`config.mk`:
```
export PLATFORM = ihp-sg13g2
export DESIGN_NAME = gerador_paridade_par_tx
export DESIGN_NICKNAME = d
export VERILOG_FILES = /design/src/rtl/gerador_paridade_par_tx.sv
export SDC_FILE = /design/constraint.sdc
export NUM_CORES = 1
export LEC_CHECK = 0
export BUFFER_PORTS_ARGS = -buffer_cell sg13g2_buf_2
export CAP_MARGIN = 20
export CORE_AREA = 20 20 83 86
export CTS_CLUSTER_DIAMETER = 30
export DETAILED_ROUTE_END_ITERATION = 8
export DIE_AREA = 0 0 103 106
export GPL_ROUTABILITY_DRIVEN = 0
export PLACE_DENSITY = 0.69
export SYNTH_ARGS = -nofsm -noshare
export SYNTH_HDL_FRONTEND = slang
export SYNTH_SLANG_ARGS = --single-unit
export TNS_END_PERCENT = 20
```
`constraint.sdc`:
```
create_clock -name clk -period 0.8 [get_ports clk]
set_input_delay 0.04 -clock clk [delete_from_list [all_inputs] [get_ports clk]]
set_output_delay 0.04 -clock clk [all_outputs]
set_load 0.1 [all_outputs]
```
`src/rtl/gerador_paridade_par_tx.sv`:
```
// gerador_paridade_par_tx: LSB-first serial transmitter that appends an even-parity bit per word.
// Optional START_BIT_EN macro inserts a 0 start bit (not counted in the parity) before the data bits.
module gerador_paridade_par_tx #(
  parameter int DATA_W = 8
) (
  input  logic              clk,
  input  logic              reset,
  input  logic              in_valid,
  input  logic [DATA_W-1:0] data_in,
  output logic              ready,
  output logic              out_bit,
  output logic              out_valid,
  output logic              frame_end
);
  localparam int CW = (DATA_W > 1) ? $clog2(DATA_W) : 1;
  localparam logic [CW-1:0] LAST = CW'(DATA_W - 1);
  typedef enum logic [1:0] {IDLE, START, DATA, PARITY} state_t;
`ifdef START_BIT_EN
  localparam state_t FIRST = START;
`else
  localparam state_t FIRST = DATA;
`endif
  state_t            state;
  logic [DATA_W-1:0] shreg;
  logic [CW-1:0]     cnt;
  logic              par;
  assign ready     = (state == IDLE) || (state == PARITY);
  assign out_valid = (state != IDLE);
  assign frame_end = (state == PARITY);
  assign out_bit   = (state == DATA) ? shreg[0] : (state == PARITY) ? par : 1'b0;
  always_ff @(posedge clk or posedge reset) begin
    if (reset) begin
      state <= IDLE;
      shreg <= '0;
      cnt   <= '0;
      par   <= 1'b0;
    end else if (in_valid && ready) begin
      state <= FIRST;
      shreg <= data_in;
      cnt   <= '0;
      par   <= 1'b0;
    end else begin
      case (state)
        START:  state <= DATA;
        DATA: begin
          shreg <= shreg >> 1;
          par   <= par ^ shreg[0];
          cnt   <= (cnt == LAST) ? '0 : cnt + CW'(1);
          state <= (cnt == LAST) ? PARITY : DATA;
        end
        PARITY: state <= IDLE;
        default: state <= IDLE;
      endcase
    end
  end
endmodule
```
==> metrics, run 1 <==
Final WS setup=-42.5 ps; total power=0.00332 W; relative slew slack=0.935; diode count=0; Die Area=approximately 11000 um^2; area of the multi-input gates=688 um^2; Clock Tree Buf Depth=2; post-layout min period=between 800 and 900 ps; Seq. cell area=between 600 and 700 um^2; Num CTS Buffers=3; Cell Area, Placed=about 1700 um^2; share of cells above drive strength 1=0.422; Pint=around 0.0022 W; YS warnings=1; clock slew at reported path FFs=~80 ps; vias in the first global route=644; Hold Buf Count CTS=0; endpoints failing hold=0; Gate Count Post-Synth=between 80 and 90; P_sw=0.00109 W; Final Max Tran Viols=0; first-pass GRT wire length=3930 um; crit-path leading delay family=flip-flops; max-cap violation count=0; post-detailed-route via-to-cell ratio=approximately 5.4; Leak=133 nW; num tapcells=0; switching share of power=0.328; clock sinks=14; drt pass-1 iters=4; crit path DAT=slightly below 900 ps; FF-to-FF setup slack=-40 ps; CP Capture Type=register; row cnt=16; final net count=129; Placeable Area=approximately 3800 um^2; fin cells=~120; DIE HEIGHT=around 110 um; largest fanout on the critical path=7; Clk pwr share=0.063; clock tree root driver cell=buf_2; DP HPWL=around 1900 um; Cell Chain, Critical Path=buf_1 -> nand2b_1 -> a21oi_2 -> buf_8 -> nor2_2 -> nor3_2; drt drc=0; HP Class=input pin to register; mapped cell area=around 1500 um^2; placed instance count=around 110; GRT Overall Usage=0.0328; H-tree levels=1; drt initial violations=52; sequential share of power=0.462; critical path class=register to register; period utilization=1.05; IO Pins=15; WL per Instance=about 20 um; max-fanout violation count=0; slowest CP cell=dfrbpq_2; synth unique cells=18; Buf/Inv on CP=2; largest net degree at the start of global routing=9; failing checks=negative setup slack; Seq/Total Area, Yosys=0.472; Area Overhead vs Synth=25.5%; final setup violating endpoints=13; Comb power frac=0.475; global route overflow=0; Starting Density=0.385; final wirelength=approximately 2400 um; Critical Path RT=~850 ps; CTS tree=done; Synth Register Bits=14; CP Launch Type=register; Power Dens Cells=between 1500 and 2000 nW/um^2; Worst-Margin Slew=around 160 ps; Fmax=~1.2 GHz; Mean Syn Cell Area=16.3 um^2; hold_ws=just under 60 ps; crit-path max cell delay=230 ps; DRT antenna net count=0; Filler cells=~230; Clk Latency, worst-skew pair=~170 ps; RSZ-0062 raised after global routing=yes; Buffers on Ports=14; initial antenna violation count=0; Peak supply drop=about 11 mV; Chip Width=approximately 100 um; post-route cell area=roughly 1800 um^2; status=complete, but fails checks; syn nets=100; Layout Skew=5.59 ps; routed via count=around 630
## cell usage after synthesis
| cell type | number | area, um^2 |
|---|---|---|
| nand2b_1 | 16 | 145 |
| dfrbpq_1 | 14 | 686 |
| a21oi_1 | 10 | 90.7 |
| nor3_1 | 9 | 81.6 |
| nor2_2 | 7 | 76.2 |
| nor3_2 | 7 | 114 |
| inv_1 | 4 | 21.8 |
| nand2_1 | 4 | 29.0 |
| o21ai_1 | 4 | 36.3 |
| xnor2_1 | 3 | 43.5 |
| buf_1 | 2 | 14.5 |
| buf_2 | 2 | 18.1 |
| buf_8 | 2 | 47.2 |
| a21oi_2 | 1 | 14.5 |
| and2_1 | 1 | 9.07 |
| nor2_1 | 1 | 7.26 |
| nor2b_1 | 1 | 9.07 |
| or2_1 | 1 | 9.07 |
## flip-flops by register name, summed over array words and instances, names as in the netlist
name   cells
state      2
par        1
cnt        3
shreg      8
## final timing paths
kind,start,to,cells past startpoint
setup / recovery,state[0],shreg[3],6
setup reg to reg,state[0],shreg[3],6
min in group asynchronous,reset,state[0],3
hold / removal,in_valid,state[1],2
hold reg to reg,shreg[1],shreg[1],2
max in group asynchronous,reset,cnt[0],3
## stage by stage
stage          TNS (ps)  setup slack, ps  utilization
2_1_floorplan      -120            -62.9            -
3_3_place_gp          0             22.8        0.456
3_5_place_dp          0             12.6        0.456
4_1_cts            -340            -54.4        0.476
5_1_grt            -985             -103        0.483
6_report           -232            -42.5        0.483
## per-layer routing
metal	GRT usage	part of all wire	wire (um)
Metal5	0	0	0
Metal4	0	0.011	27
Metal3	0.0530	0.47	1110
Metal2	0.0823	0.52	1230
## kinds of logic after synthesis
kind of cell / Yosys count / share of synthesized area
buffers and inverters: 10 / 0.0699
AOI/OAI and AO/OA: 15 / 0.0974
xor gates and xnor gates: 3 / 0.0300
DFF: 14 / 0.472
and+or+nand+nor: 47 / 0.331
## layout by cell type, fill, tap and decap left out, drive strengths merged
cell / count
nand2: 4
a21oi: 11
dfrbpq: 14
inv: 4
nor2: 8
nand2b: 16
o21ai: 4
buf: 33
or2: 1
nor2b: 1
and2: 1
xnor2: 3
nor3: 16
## power groups by stage
| stage | Clock [W] | Combinational (W) | Sequential, W |
|---|---|---|---|
| 6_report | 0.000209 | 0.00158 | 0.00153 |
| 5_1_grt | 0.000239 | 0.00169 | 0.00156 |
| 4_1_cts | 0.000215 | 0.00154 | 0.00154 |
| 3_5_place_dp | 0 | 0.00142 | 0.00155 |
| 3_3_place_gp | 0 | 0.00140 | 0.00154 |
| 2_1_floorplan | 0 | 0.00104 | 0.00151 |
## worst register-to-register path, stage delays in order (launching register included)
cell and delay (ps):
dfrbpq_2 230, buf_1 80, nand2b_1 90, a21oi_2 100, buf_8 100, nor2_2 30
nor3_2 90
## cell type report
class / count / share of cell area
multi-input combinational: 65 / 0.377
clock buffer: 3 / 0.0149
inverter: 4 / 0.0139
sequential: 14 / 0.378
timing repair buffer: 30 / 0.216
## timing repair
| item | in CTS | in global routing |
|---|---|---|
| pin swaps | 5 | 7 |
| resized for setup | 12 | 3 |
| setup endpoints to repair | 7 | 16 |
| setup buffers | 3 | 2 |
| hold endpoints to repair | 0 | 0 |
| gates cloned | 0 | 0 |
No activity file was read; power rests on OpenSTA's default activity.
==> inputs of run 2 (changes only) <==
PLACE_DENSITY = 0.67   (was 0.69)
SLEW_MARGIN = 10   (was not set)
clock period = 1 ns   (was 0.8 ns; I/O delays follow)
==> run 2 against run 1 <==
Net effect:
- the flow now finishes without violations
- core utilization fell by 3.3 points
- cell count fell by 7.8%
- global-route usage fell by 0.058 points
- power fell by 25%
- clock power fell by 19%
- via count fell by 3.2%
- setup slack improved by 110 ps
- design area fell by 6.8%
- largest power group is now registers
- routed wire length fell by 3.6%
- sequential power fell by 20%
- clock-buffer cell count did not move
==> metrics, run 2 (synthesized netlist as in run 1, its figures left out) <==
final wirelength=between 2000 and 2500 um; H-tree levels=1; final net count=120; WL per Instance=around 21 um; initial antenna violation count=0; final setup violating endpoints=0; largest net degree at the start of global routing=9; Largest regs=shreg: 8 flops, cnt: 3 flops, state: 2 flops; Fmax=between 1 and 1.5 GHz; drt pass-1 iters=4; Clock Tree Buf Depth=2; Seq. cell area=between 600 and 700 um^2; first-pass GRT wire length=3940 um; share of cells above drive strength 1=0.355; critical path class=register to output pin; Filler cells=230; relative slew slack=0.918; post-layout min period=between 900 and 1000 ps; largest fanout on the critical path=8; Buffers on Ports=14; routed via count=around 600; clock sinks=14; DIE HEIGHT=106 um; GRT Overall Usage=0.0322; row cnt=16; DRT antenna net count=0; RSZ-0062 raised after global routing=no; IO Pins=15; global route overflow=0; Area Overhead vs Synth=17.0%; Worst-Margin Slew=just over 200 ps; CP Capture Type=output pin; num tapcells=0; Layout Skew=1.07 ps; clock tree root driver cell=buf_2; post-detailed-route via-to-cell ratio=around 5.7; hold_ws=between 60 and 70 ps; clock slew at reported path FFs=roughly 80 ps; Starting Density=0.385; Die Area=between 10000 and 15000 um^2; drt initial violations=21; area of the multi-input gates=between 600 and 700 um^2; Metal2 wire length=between 1000 and 1500 um; Metal4 wire length=between 15 and 20 um; status=complete, no violations; crit path DAT=just under 900 ps; max-fanout violation count=0; final core utilization=0.450; largest reg by FF count=shreg; DP HPWL=between 1500 and 2000 um; CTS tree=done; drt drc=0; Final Max Tran Viols=0; DR WL Metal3=approximately 1100 um; Largest register FFs=8; Num CTS Buffers=3; Clk Latency, worst-skew pair=roughly 170 ps; Leak=140 nW; endpoints failing hold=0; Chip Width=a little over 100 um; Placeable Area=about 3800 um^2; Power Dens Cells=approximately 1500 nW/um^2; Peak supply drop=about 5.5 mV; most frequent cells in the layout=nand2b_1 (16), buf_2 (16), dfrbpq_1 (13), nor3_1 (9), a21oi_1 (9); Critical Path RT=950 ps; period utilization=0.930; HP Class=input pin to register; max-cap violation count=0; vias in the first global route=650; diode count=0; CP Launch Type=register
[run 2: cell types whose count changed in the layout (fill, tap and decap cells not counted), moves of 2 or more]
| cell | delta |
|---|---|
| buf_1 | -6 |
| buf_2 | -3 |
| inv_1 | +2 |
| inv_2 | -2 |
| nand2_1 | +2 |
| nand2_2 | -2 |
[run 2: through the flow]
step	instances	power, W	instance area, um^2	worst slack [ps]	TNS [ps]
floorplan	89	0.00203	1460	-3.30	-3.30
global placement	103	0.00226	1640	133	0
detailed placement	103	0.00227	1640	89.8	0
CTS	107	0.00247	1690	13.5	0
global route	107	0.00262	1700	4.97	0
finish	107	0.00249	1700	70.4	0
[run 2: worst paths after layout]
path	start	to	slack, ps	cells past startpoint
setup / recovery	state[0]	ready	70	4
hold / removal	in_valid	state[1]	70	2
setup reg to reg	state[0]	shreg[2]	160	5
hold reg to reg	shreg[7]	shreg[7]	310	2
max in group asynchronous	reset	cnt[2]	580	3
min in group asynchronous	reset	cnt[0]	220	2
[run 2: layer usage]
metal   global-route usage  part of all wire
Metal4                   0            0.0079
Metal5                   0            0.0018
Metal2              0.0777              0.50
Metal3              0.0543              0.49
[run 2: what timing repair did]
| action | 4_1_cts | 5_1_grt |
|---|---|---|
| hold buffers | 0 | 0 |
| gates resized for setup | 3 | 3 |
| setup buffers | 1 | 0 |
| endpoints found under the setup margin | 2 | 2 |
| cloned | 0 | 0 |
| hold endpoints to repair | 0 | 0 |
[run 2: worst max-delay path: stages (launching register included)]
cell,delay (ps)
dfrbpq_1,230
buf_2,130
nand2b_1,90
and2_1,100
buf_4,170
[run 2: area by class of cell]
type / instances / share of cell area
flip-flops and latches: 14 / 0.404
multi-input cells: 65 / 0.395
repair buffers: 21 / 0.172
clock buffers: 3 / 0.0160
inverters: 4 / 0.0128
[run 2: power by group]
group	total (W)	internal [W]	switching (W)
Clock	0.000169	0.0000605	0.000108
Sequential	0.00122	0.00110	0.000114
Combinational	0.00110	0.000479	0.000621
Total	0.00249	0.00164	0.000844
